File: src/rtl/dataflow_ready_sync.sv
// ---------------------------------------------------------------------------
// dataflow_ready_sync
//
// Start/ready synchroniser for an HLS dataflow region of N_PROC concurrent
// processes. It gates each process's ap_start so that no process can begin
// iteration k+1 until every process has accepted iteration k. It also exports
// the per-process "already ready" flags and a one-cycle-delayed ap_idle,
// which the deadlock detector consumes directly. A watchdog raises a sticky
// flag when the region stays partially ready for STALL_LIMIT cycles.
//
// Ports:
//   clock          rising-edge clock
//   reset          synchronous, active-low reset
//   ap_start       region start request
//   ap_ready       region accepted the current iteration (combinational)
//   proc_ap_start  per-process start, masked once that process has counted
//   proc_ap_ready  per-process ap_ready pulse/level
//   proc_ap_idle   per-process ap_idle
//   ready_count    per-process "already ready this iteration" flag
//   proc_idle_d    proc_ap_idle delayed by one cycle
//   stall_flag     sticky watchdog flag
//   stall_origin   processes still not ready when stall_flag was set
//   stall_clear    clears stall_flag, stall_origin and the stall counter
// ---------------------------------------------------------------------------
module dataflow_ready_sync #(
  parameter int N_PROC      = 2,
  parameter int STALL_W     = 16,
  parameter int STALL_LIMIT = 1000
) (
  input  logic              clock,
  input  logic              reset,
  input  logic              ap_start,
  output logic              ap_ready,
  output logic [N_PROC-1:0] proc_ap_start,
  input  logic [N_PROC-1:0] proc_ap_ready,
  input  logic [N_PROC-1:0] proc_ap_idle,
  output logic [N_PROC-1:0] ready_count,
  output logic [N_PROC-1:0] proc_idle_d,
  output logic              stall_flag,
  output logic [N_PROC-1:0] stall_origin,
  input  logic              stall_clear
);

  localparam logic [STALL_W-1:0] LIMIT    = STALL_W'(STALL_LIMIT);
  localparam logic [STALL_W-1:0] LIMIT_M1 = STALL_W'(STALL_LIMIT - 1);

  // Saturating increment: holds at LIMIT so the counter never wraps while
  // the region remains stuck.
  function automatic logic [STALL_W-1:0] sat_inc(input logic [STALL_W-1:0] v);
    if (v == LIMIT) begin
      sat_inc = v;
    end else begin
      sat_inc = v + STALL_W'(1);
    end
  endfunction

  logic [N_PROC-1:0]  sync_vec;
  logic               partial;
  logic               stall_set;
  logic [STALL_W-1:0] stall_cnt;

  // A process counts as synchronised either by its live ready or by having
  // already reported ready earlier in this iteration.
  assign sync_vec      = proc_ap_ready | ready_count;
  assign ap_ready      = &sync_vec;
  assign proc_ap_start = {N_PROC{ap_start}} & ~ready_count;

  // Partial: some process has counted but the iteration has not completed.
  assign partial   = (|ready_count) & ~ap_ready;
  assign stall_set = partial & (stall_cnt == LIMIT_M1) & ~stall_flag;

  // ---- registered stage: iteration state, idle delay, watchdog ----
  always_ff @(posedge clock) begin
    if (!reset) begin
      ready_count  <= '0;
      proc_idle_d  <= '0;
      stall_cnt    <= '0;
      stall_flag   <= 1'b0;
      stall_origin <= '0;
    end else begin
      // Completion clears every flag, even for a process that is ready in
      // the completing cycle; otherwise ready is independent of ap_start.
      if (ap_ready) begin
        ready_count <= '0;
      end else begin
        ready_count <= ready_count | proc_ap_ready;
      end

      proc_idle_d <= proc_ap_idle;

      // Clear takes precedence over a same-cycle set and restarts the count.
      if (stall_clear) begin
        stall_cnt    <= '0;
        stall_flag   <= 1'b0;
        stall_origin <= '0;
      end else begin
        if (!partial) begin
          stall_cnt <= '0;
        end else begin
          stall_cnt <= sat_inc(stall_cnt);
        end
        if (stall_set) begin
          stall_flag   <= 1'b1;
          stall_origin <= ~ready_count & ~proc_ap_ready;
        end
      end
    end
  end

endmodule

File: config.mk
export PLATFORM = ihp-sg13g2
export DESIGN_NAME = dataflow_ready_sync
export DESIGN_NICKNAME = d
export VERILOG_FILES = /design/src/rtl/dataflow_ready_sync.sv
export SDC_FILE = /design/constraint.sdc
export NUM_CORES = 1
export LEC_CHECK = 0
export BUFFER_PORTS_ARGS = -buffer_cell sg13g2_buf_2
export CORE_AREA = 18 18 81 84
export CTS_CLUSTER_DIAMETER = 150
export DETAILED_ROUTE_END_ITERATION = 8
export DIE_AREA = 0 0 99 102
export PLACE_DENSITY_LB_ADDON = 0.12
export REMOVE_ABC_BUFFERS = 1
export SLEW_MARGIN = 20
export SYNTH_ARGS = -nofsm -noshare
export SYNTH_HDL_FRONTEND = slang
export SYNTH_SLANG_ARGS = --single-unit
File: constraint.sdc
create_clock -name clock -period 1.55 [get_ports clock]
set_clock_uncertainty 0.2 [all_clocks]
set_input_delay 0.155 -clock clock [delete_from_list [all_inputs] [get_ports clock]]
set_output_delay 0.155 -clock clock [all_outputs]
set_load 0.05 [all_outputs]
==> results of run 1 <==
-- cell families after synthesis --
| logic type | after synthesis |
|---|---|
| compound gates | 6 |
| other cells | 1 |
| mux | 2 |
| flops | 23 |
| simple gates | 62 |
| buf+inv | 6 |
| xor+xnor | 13 |
-- worst reg2reg max path: cells and delay by family, from the launching register on --
family        cells  stage delay [ns]
flops             1             0.23
mux               1             0.20
simple gates      3             0.61
-- cell usage in the layout, fill, tap and decap left out --
master / synthesis / routed
dfrbpq_1: 23 / 23
xor2_1: 6 / 6
nand2_1: 6 / 6
inv_1: 4 / 5
nor4_2: 1 / 1
nand2b_1: 2 / 2
or4_1: 2 / 2
o21ai_1: 2 / 2
nand3b_1: 1 / 1
nor2b_1: 3 / 3
a21oi_1: 3 / 3
tiehi: 1 / 23
and2_1: 6 / 6
a22oi_1: 1 / 1
buf_2: 1 / 22
and4_1: 2 / 2
nor2_1: 19 / 19
mux2_1: 2 / 2
xnor2_1: 7 / 7
nand4_1: 5 / 5
nor4_1: 6 / 6
nor3_1: 4 / 4
nand3_1: 4 / 4
dlygate4sd3_1: 0 / 10
buf_1: 1 / 3
or3_1: 1 / 1
-- state kept, by name, indices dropped and copies added (netlist names) --
| signal | flops |
|---|---|
| stall_cnt | 16 |
| proc_idle_d | 2 |
| stall_flag | 1 |
| ready_count | 2 |
| stall_origin | 2 |
-- worst min path at each step --
stage	to	depth (start not counted)
global route	stall_cnt[15]	4
finish	stall_cnt[15]	4
global placement	stall_cnt[15]	2
floorplan	ready_count[1]	1
detailed placement	stall_flag	2
CTS	stall_cnt[15]	4
-- report_power, final --
group | total (mW) | switching [mW] | internal (mW)
Combinational | 0.0664 | 0.0380 | 0.0284
Clock | 0.189 | 0.122 | 0.0666
Sequential | 0.804 | 0.00279 | 0.801
-- area by class of cell --
class                           count  area share [%]
Inverter                            4          0.8487
Sequential cell                    23           43.92
Multi-Input combinational cell     83           33.52
Timing Repair Buffer               30           13.22
Clock inverter                      1          0.2122
Clock buffer                        5           1.768
Tie cell                           23           6.506
-- per-stage QoR --
stage / utilization [%] / power [mW] / hold WS [ns]
finish: 63.98 / 1.059 / 0.04433
global route: 63.98 / 1.096 / 0.05308
CTS: 63.98 / 1.065 / 0.04473
detailed placement: 58.64 / 0.8701 / 0.1025
global placement: 58.64 / 0.8692 / 0.1020
floorplan: - / 0.8517 / 0.01573
-- routing by layer --
layer | wire length (um) | vias to the layer above | track usage (%) | share of wire [%]
Metal5 | 7 | - | 0 | 0.22
Metal4 | 165 | 2 | 0.2351 | 5.2
Metal3 | 1176 | 27 | 7.098 | 37
Metal2 | 1820 | 386 | 12.83 | 57
Metal1 | - | 497 | - | -
==> flow_metrics.env, run 1 <==
export IMPL_drv_slew=0
export IMPL_slew_headroom_pct=90.63
export IMPL_worstSetupEndpointType="flip-flop"
export IMPL_initial_core_util_pct=50.68
export IMPL_startpoint="proc_ap_ready[0]"
export IMPL_drive_gt1_share_pct=13.61
export IMPL_synthMuxAreaShare_pct=1.786
export IMPL_clkLatencyLatePin_ns=0.20
export IMPL_grt_max_degree=9
export IMPL_multi_input_area_um2=860.0
export IMPL_ys_seq_area_share_pct=55.45
export IMPL_synth_ff_type="dfrbpq_1"
export IMPL_crit_buf_inv=3
export IMPL_area_delta_synth_final_pct=26.25
export IMPL_power_density_mw_per_mm2=412.8
export IMPL_fin_setup_tns_ns=0
export IMPL_clk_pin_slew_ns=0.07
export IMPL_stdcell_area_mm2=0.002566
export IMPL_drc=0
export IMPL_ant_nets=0
export IMPL_place_gp_congestion=0.4521
export IMPL_finalSetupViolations=0
export IMPL_synth_cells=113
export IMPL_slowest_delay_ns=0.37
export IMPL_r2r_setup_slack_ns=0.20
export IMPL_crit_required_ns=1.42
export IMPL_fillers=203
export IMPL_port_buffers=17
export IMPL_p_leak_nw=102.5
export IMPL_ctsHoldBuffers=10
export IMPL_tritoncts="built"
export IMPL_core_area_mm2=0.004010
export IMPL_synthTopCellsByCount="dfrbpq_1, nor2_1, xnor2_1"
export IMPL_placed_area_mm2=0.002351
export IMPL_placed_cells=153
export IMPL_grt_pass1_wl_um=5356
export IMPL_yosys_warnings=1
export IMPL_numCtsBuffers=5
export IMPL_ff2ff_path_depth=4
export IMPL_synth_simple_area_share_pct=28.48
export IMPL_antennaDiodeCount=0
export IMPL_cpMaxStageDelayCell="dlygate4sd3_1"
export IMPL_first_iter_violations=111
export IMPL_wl_per_cell_um=18.75
export IMPL_final_seq_area_mm2=0.001127
export IMPL_ctsResizeCount=0
export IMPL_period_needed_ns=1.475
export IMPL_firstDrtPassIters=4
export IMPL_reg2reg_from="stall_cnt[9]"
export IMPL_synthTopCellsByArea="dfrbpq_1, nor2_1, xnor2_1"
export IMPL_rsz0062_at_grt="no"
export IMPL_hold_path_class="primary input to flip-flop"
export IMPL_max_freq_mhz=678.2
export IMPL_cp_depth=7
export IMPL_cpMostUsedCell="nor2_1"
export IMPL_finalHoldViolCount=0
export IMPL_cts_buffer_depth=2
export IMPL_tap_cells=0
export IMPL_clock_sinks=23
export IMPL_vias=912
export IMPL_yosys_area_top_type="dfrbpq_1"
export IMPL_min_from="stall_clear"
export IMPL_synth_compound_gate_area_share_pct=2.766
export IMPL_critPathLaunchType="primary input"
export IMPL_crit_path_max_fanout=8
export IMPL_rows=17
export IMPL_grt_overflow=0
export IMPL_htree_levels=2
export IMPL_critPathKind="primary input to flip-flop"
export IMPL_design_die_area_mm2=0.01010
export IMPL_track_usage_pct=4.892
export IMPL_cp_endpoint="stall_cnt[7]"
export IMPL_worst_pin_slew_ns=0.2350
export IMPL_netlist_area_leader_share_pct=55.45
export IMPL_run_status="finished clean"
export IMPL_synthXorXnorAreaFrac_pct=9.286
export IMPL_period_share_pct=95.13
export IMPL_timing_final_ws_setup_ns=0.07545
export IMPL_grt_pass1_vias=909
export IMPL_vdd_drop_max_mv=3.367
export IMPL_layout_cells_non_filler=169
export IMPL_reg2reg_to="stall_origin[1]"
export IMPL_cts_setup_buffers=0
export IMPL_synth_seq_cells=23
export IMPL_cts_root_buf="buf_2"
export IMPL_synth_cell_types=25
export IMPL_drt_total_wl_um=3169
export IMPL_cap_violations=0
export IMPL_die_y_um=102
export IMPL_die_x_um=99
export IMPL_dp_worst_setup_slack_ns=0.2196
export IMPL_avgSynthCellArea_um2=17.98
export IMPL_synth_area_mm2=0.002032
export IMPL_layout_nets=178
export IMPL_avgViaCountPerCell=5.396
export IMPL_cpLargestDelayFamily="buffers and inverters"
export IMPL_fanout_violations=0
export IMPL_io_pins=18
export IMPL_crit_chain="dlygate4sd3_1 -> buf_2 -> nor2_1 -> a22oi_1 -> nand2b_1 -> buf_1 -> nor2_1"
export IMPL_post_synth_top_count_cell="dfrbpq_1"
export IMPL_crit_arrival_ns=1.35
export IMPL_antenna_found_initial=0
export IMPL_synth_comb_area_leader="simple AND/OR/NAND/NOR gates"
export IMPL_place_hpwl_um=2355
Power figures use the tool's default switching activity.
==> run 2, diff against run 1 <==
--- a/config.mk
+++ b/config.mk
@@ -6,10 +6,10 @@
 export NUM_CORES = 1
 export LEC_CHECK = 0
 export BUFFER_PORTS_ARGS = -buffer_cell sg13g2_buf_2
-export CORE_AREA = 18 18 81 84
+export CORE_AREA = 25 25 88 91
 export CTS_CLUSTER_DIAMETER = 150
 export DETAILED_ROUTE_END_ITERATION = 8
-export DIE_AREA = 0 0 99 102
+export DIE_AREA = 0 0 113 116
 export PLACE_DENSITY_LB_ADDON = 0.12
 export REMOVE_ABC_BUFFERS = 1
 export SLEW_MARGIN = 20
==> flow_metrics.env, run 2 (synthesis gave the netlist of run 1 again) <==
export IMPL_crit_required_ns=1.43
export IMPL_die_y_um=116
export IMPL_totalPowerFinal_mw=1.055
export IMPL_max_freq_mhz=704.5
export IMPL_min_from="stall_clear"
export IMPL_multi_input_area_um2=865.5
export IMPL_cts_root_buf="buf_2"
export IMPL_cpLargestDelayFamily="buffers and inverters"
export IMPL_finalSetupViolations=0
export IMPL_critPathLaunchType="primary input"
export IMPL_reg2reg_from="stall_cnt[11]"
export IMPL_cts_buffer_depth=2
export IMPL_placed_cells=153
export IMPL_rows=17
export IMPL_dr_wl_metal4_um=126
export IMPL_drv_slew=0
export IMPL_place_gp_congestion=0.4576
export IMPL_hold_path_class="primary input to flip-flop"
export IMPL_r2r_setup_slack_ns=0.21
export IMPL_placed_area_mm2=0.002351
export IMPL_dp_worst_setup_slack_ns=0.2054
export IMPL_drive_gt1_share_pct=14.04
export IMPL_crit_buf_inv=3
export IMPL_period_share_pct=91.58
export IMPL_drt_total_wl_um=3279
export IMPL_stdcell_area_mm2=0.002586
export IMPL_run_status="finished clean"
export IMPL_grt_pass1_wl_um=5544
export IMPL_grt_max_degree=9
export IMPL_numCtsBuffers=5
export IMPL_ant_nets=0
export IMPL_layout_cells_non_filler=171
export IMPL_final_seq_area_mm2=0.001127
export IMPL_grt_overflow=0
export IMPL_track_usage_pct=3.836
export IMPL_port_buffers=17
export IMPL_largest_reg_flops=16
export IMPL_slew_headroom_pct=90.66
export IMPL_critPathKind="primary input to flip-flop"
export IMPL_fillers=209
export IMPL_hold_end="stall_cnt[12]"
export IMPL_initial_core_util_pct=50.68
export IMPL_cpMostUsedCell="nor2_1"
export IMPL_drc=0
export IMPL_worstSetupEndpointType="flip-flop"
export IMPL_cpMaxStageDelayCell="dlygate4sd3_1"
export IMPL_grt_pass1_vias=915
export IMPL_fanout_violations=0
export IMPL_crit_arrival_ns=1.30
export IMPL_vias=897
export IMPL_top_register="stall_cnt"
export IMPL_cap_violations=0
export IMPL_io_pins=18
export IMPL_antenna_found_initial=0
export IMPL_cp_depth=7
export IMPL_clk_pin_slew_ns=0.07
export IMPL_fin_setup_tns_ns=0
export IMPL_core_area_mm2=0.004010
export IMPL_timing_final_ws_setup_ns=0.1306
export IMPL_place_hpwl_um=2478
export IMPL_clock_sinks=23
export IMPL_crit_chain="dlygate4sd3_1 -> buf_2 -> nor2_1 -> a22oi_1 -> nand2b_2 -> buf_1 -> nor2_1"
export IMPL_hold_path_cell_count=5
export IMPL_wl_metal2_um=2014
export IMPL_power_density_mw_per_mm2=408.0
export IMPL_tap_cells=0
export IMPL_wl_per_cell_um=19.18
export IMPL_finalHoldViolCount=0
export IMPL_area_delta_synth_final_pct=27.23
export IMPL_layout_common_cells="dfrbpq_1, tiehi, buf_2"
export IMPL_reg2reg_to="stall_origin[1]"
export IMPL_clkLatencyLatePin_ns=0.20
export IMPL_avgViaCountPerCell=5.246
export IMPL_rsz0062_at_grt="no"
export IMPL_worst_pin_slew_ns=0.2341
export IMPL_die_x_um=113
export IMPL_firstDrtPassIters=4
export IMPL_vdd_drop_max_mv=2.598
export IMPL_antennaDiodeCount=0
export IMPL_first_iter_violations=58
export IMPL_design_die_area_mm2=0.01311
export IMPL_htree_levels=2
export IMPL_period_needed_ns=1.419
export IMPL_slowest_delay_ns=0.37
export IMPL_wl_metal3_um=1139
export IMPL_tritoncts="built"
export IMPL_layout_nets=180
export IMPL_crit_path_max_fanout=8
export IMPL_p_leak_nw=98.77
export IMPL_ff2ff_path_depth=4
## run 2: cell count changes in the layout (fill, tap and decap cells not counted)
cell | before | now
buf_1 | 3 | 5
nand2b_2 | 0 | 1
nand2b_1 | 2 | 1
## run 2: metal layers
metal	track usage (%)	vias to the layer above	part of all wire, %
Metal1	-	501	-
Metal2	10.79	372	61
Metal3	5.067	24	35
Metal4	0.07032	0	3.8
Metal5	0	-	0
## run 2: final cells by class
| cell class | count | area share [%] |
|---|---|---|
| inverters | 4 | 0.8421 |
| clock buffers | 5 | 1.754 |
| repair buffers | 32 | 13.68 |
| tie cells | 23 | 6.456 |
| clock inverters | 1 | 0.2105 |
| multi-input cells | 83 | 33.47 |
| flip-flops and latches | 23 | 43.58 |
## run 2: through the flow
step / utilization, % / hold slack [ns]
3_3_place_gp: 58.64 / 0.1017
2_1_floorplan: - / 0.01573
6_report: 64.48 / 0.04055
3_5_place_dp: 58.64 / 0.09711
4_1_cts: 63.98 / 0.04984
5_1_grt: 64.48 / 0.03802
## run 2: what timing repair did
item / 4_1_cts / 5_1_grt
resized for setup: 0 / 1
endpoints found under the setup margin: 0 / 7
endpoints found under the hold margin: 7 / 0
setup buffers: 0 / 2
hold buffers: 10 / 0
## run 2: power breakdown
part,switching [mW],internal (mW)
Sequential,0.00297,0.802
Combinational,0.0385,0.0291
Clock,0.116,0.0664
Total,0.158,0.897
## run 2: worst max path at each step
stage,startpoint,to
2_1_floorplan,ready_count[1],stall_cnt[0]
3_3_place_gp,stall_cnt[11],stall_origin[1]
3_5_place_dp,stall_cnt[11],stall_origin[1]
4_1_cts,proc_ap_ready[1],stall_cnt[7]
5_1_grt,proc_ap_ready[1],stall_cnt[0]
6_report,proc_ap_ready[1],stall_cnt[11]
## run 2: worst register-to-register path: stages (launching register included)
cell      delay (ns)
dfrbpq_1        0.22
nor4_1          0.17
nand4_1         0.24
nor4_2          0.20
mux2_1          0.20
==> run 3, diff against run 2 <==
--- a/config.mk
+++ b/config.mk
@@ -5,11 +5,11 @@
 export SDC_FILE = /design/constraint.sdc
 export NUM_CORES = 1
 export LEC_CHECK = 0
-export BUFFER_PORTS_ARGS = -buffer_cell sg13g2_buf_2
 export CORE_AREA = 25 25 88 91
 export CTS_CLUSTER_DIAMETER = 150
 export DETAILED_ROUTE_END_ITERATION = 8
 export DIE_AREA = 0 0 113 116
+export DONT_BUFFER_PORTS = 1
 export PLACE_DENSITY_LB_ADDON = 0.12
 export REMOVE_ABC_BUFFERS = 1
 export SLEW_MARGIN = 20
==> flow_metrics.env, run 3 (synthesis gave the netlist of run 1 again) <==
export IMPL_slowest_delay_ns=0.39
export IMPL_comb_power_share_pct=4.8
export IMPL_hold_end="stall_cnt[13]"
export IMPL_finalHoldViolCount=0
export IMPL_r2r_setup_slack_ns=0.20
export IMPL_p_int_mw=0.8860
export IMPL_rows=17
export IMPL_period_needed_ns=1.417
export IMPL_firstDrtPassIters=4
export IMPL_first_iter_violations=35
export IMPL_crit_required_ns=1.42
export IMPL_cpMaxStageDelayCell="dlygate4sd3_1"
export IMPL_min_from="reset"
export IMPL_initial_core_util_pct=50.68
export IMPL_cpLargestDelayFamily="buffers and inverters"
export IMPL_core_area_mm2=0.004010
export IMPL_largest_reg_flops=16
export IMPL_fin_setup_tns_ns=0
export IMPL_drv_slew=0
export IMPL_layout_nets=164
export IMPL_max_freq_mhz=705.6
export IMPL_crit_chain="dlygate4sd3_1 -> nor2_1 -> a22oi_1 -> nand2b_1 -> buf_1 -> nor3_1"
export IMPL_die_x_um=113
export IMPL_cts_buffer_depth=2
export IMPL_area_delta_synth_final_pct=18.84
export IMPL_totalPowerFinal_mw=1.045
export IMPL_die_y_um=116
export IMPL_ff2ff_path_depth=4
export IMPL_power_share_clock_pct=17.9
export IMPL_reg2reg_from="stall_cnt[1]"
export IMPL_multi_input_area_um2=860.0
export IMPL_worst_pin_slew_ns=0.2738
export IMPL_rsz0062_at_grt="no"
export IMPL_layout_common_cells="dfrbpq_1, tiehi, nor2_1"
export IMPL_period_share_pct=91.44
export IMPL_fillers=209
export IMPL_vdd_drop_max_mv=4.032
export IMPL_reg2reg_to="stall_cnt[14]"
export IMPL_drc=0
export IMPL_run_status="finished clean"
export IMPL_fanout_violations=0
export IMPL_vias=852
export IMPL_ant_nets=0
export IMPL_critPathLaunchType="primary input"
export IMPL_crit_buf_inv=2
export IMPL_place_hpwl_um=2423
export IMPL_cts_root_buf="buf_2"
export IMPL_tritoncts="built"
export IMPL_antenna_found_initial=0
export IMPL_track_usage_pct=3.851
export IMPL_placed_cells=141
export IMPL_seqPwrFrac_pct=77.4
export IMPL_design_die_area_mm2=0.01311
export IMPL_clkLatencyLatePin_ns=0.20
export IMPL_io_pins=18
export IMPL_slew_headroom_pct=89.08
export IMPL_swShare_pct=15.17
export IMPL_grt_pass1_wl_um=5500
export IMPL_avgViaCountPerCell=5.497
export IMPL_drive_gt1_share_pct=3.871
export IMPL_hold_path_cell_count=4
export IMPL_final_seq_area_mm2=0.001127
export IMPL_worstSetupEndpointType="flip-flop"
export IMPL_holdWs_ns=0.07626
export IMPL_crit_arrival_ns=1.28
export IMPL_clock_sinks=23
export IMPL_hold_path_class="primary input to flip-flop"
export IMPL_layout_cells_non_filler=155
export IMPL_crit_path_max_fanout=6
export IMPL_top_register="stall_cnt"
export IMPL_grt_max_degree=9
export IMPL_clk_pin_slew_ns=0.07
export IMPL_critPathKind="primary input to flip-flop"
export IMPL_grt_overflow=0
export IMPL_place_gp_congestion=0.4575
export IMPL_htree_levels=2
export IMPL_power_density_mw_per_mm2=432.5
export IMPL_drt_total_wl_um=3209
export IMPL_p_leak_nw=108.9
export IMPL_port_buffers=0
export IMPL_wl_per_cell_um=20.70
export IMPL_cap_violations=0
export IMPL_antennaDiodeCount=0
export IMPL_tap_cells=0
export IMPL_grt_pass1_vias=921
export IMPL_finalSetupViolations=0
export IMPL_p_switching_mw=0.1584
export IMPL_numCtsBuffers=5
export IMPL_cts_setup_buffers=0
## run 3: metal layers
metal	vias to the layer above	routed length [um]	global-route usage, %
Metal1	469	-	-
Metal2	370	1953	10.41
Metal3	13	1184	5.487
Metal4	0	71	0
Metal5	-	0	0
## run 3: worst reg2reg max path: cells and delay by family, from the launching register on
kind	cells	stage delay [ns]
flops	1	0.25
simple gates	3	0.68
compound gates	1	0.09
## run 3: worst max-delay path by stage
| stage | end | depth (start not counted) | from |
|---|---|---|---|
| after CTS | stall_cnt[0] | 6 | proc_ap_ready[1] |
| after detailed placement | stall_origin[1] | 4 | stall_cnt[11] |
| after floorplan | stall_cnt[0] | 4 | ready_count[1] |
| final | stall_cnt[0] | 6 | proc_ap_ready[1] |
| after global placement | stall_origin[1] | 4 | stall_cnt[8] |
| after global routing | stall_cnt[11] | 6 | proc_ap_ready[1] |
## run 3: power groups by stage
stage	clock [mW]	sequential, mW	combinational [mW]
finish	0.187	0.808	0.0501
global route	0.220	0.805	0.0550
CTS	0.196	0.807	0.0488
detailed placement	0	0.824	0.0360
global placement	0	0.824	0.0356
floorplan	0	0.827	0.0246
## run 3: final cells by class
type	count	area share, %
sequential	23	46.66
multi-input combinational	83	35.61
timing repair buffer	16	7.814
tie	23	6.912
clock buffer	5	1.878
inverter	4	0.9016
clock inverter	1	0.2254
## run 3: through the flow
step / area, um2 / setup slack, ns / util (%)
3_5_place_dp: 2234 / 0.2288 / 55.70
2_1_floorplan: 2175 / 0.2178 / -
4_1_cts: 2415 / 0.1331 / 60.23
6_report: 2415 / 0.1327 / 60.23
3_3_place_gp: 2234 / 0.2572 / 55.70
5_1_grt: 2415 / 0.04509 / 60.23
## run 3: repair_timing
action	in CTS	in global routing
resized for setup	0	0
hold buffers	8	0
hold endpoints to repair	11	0
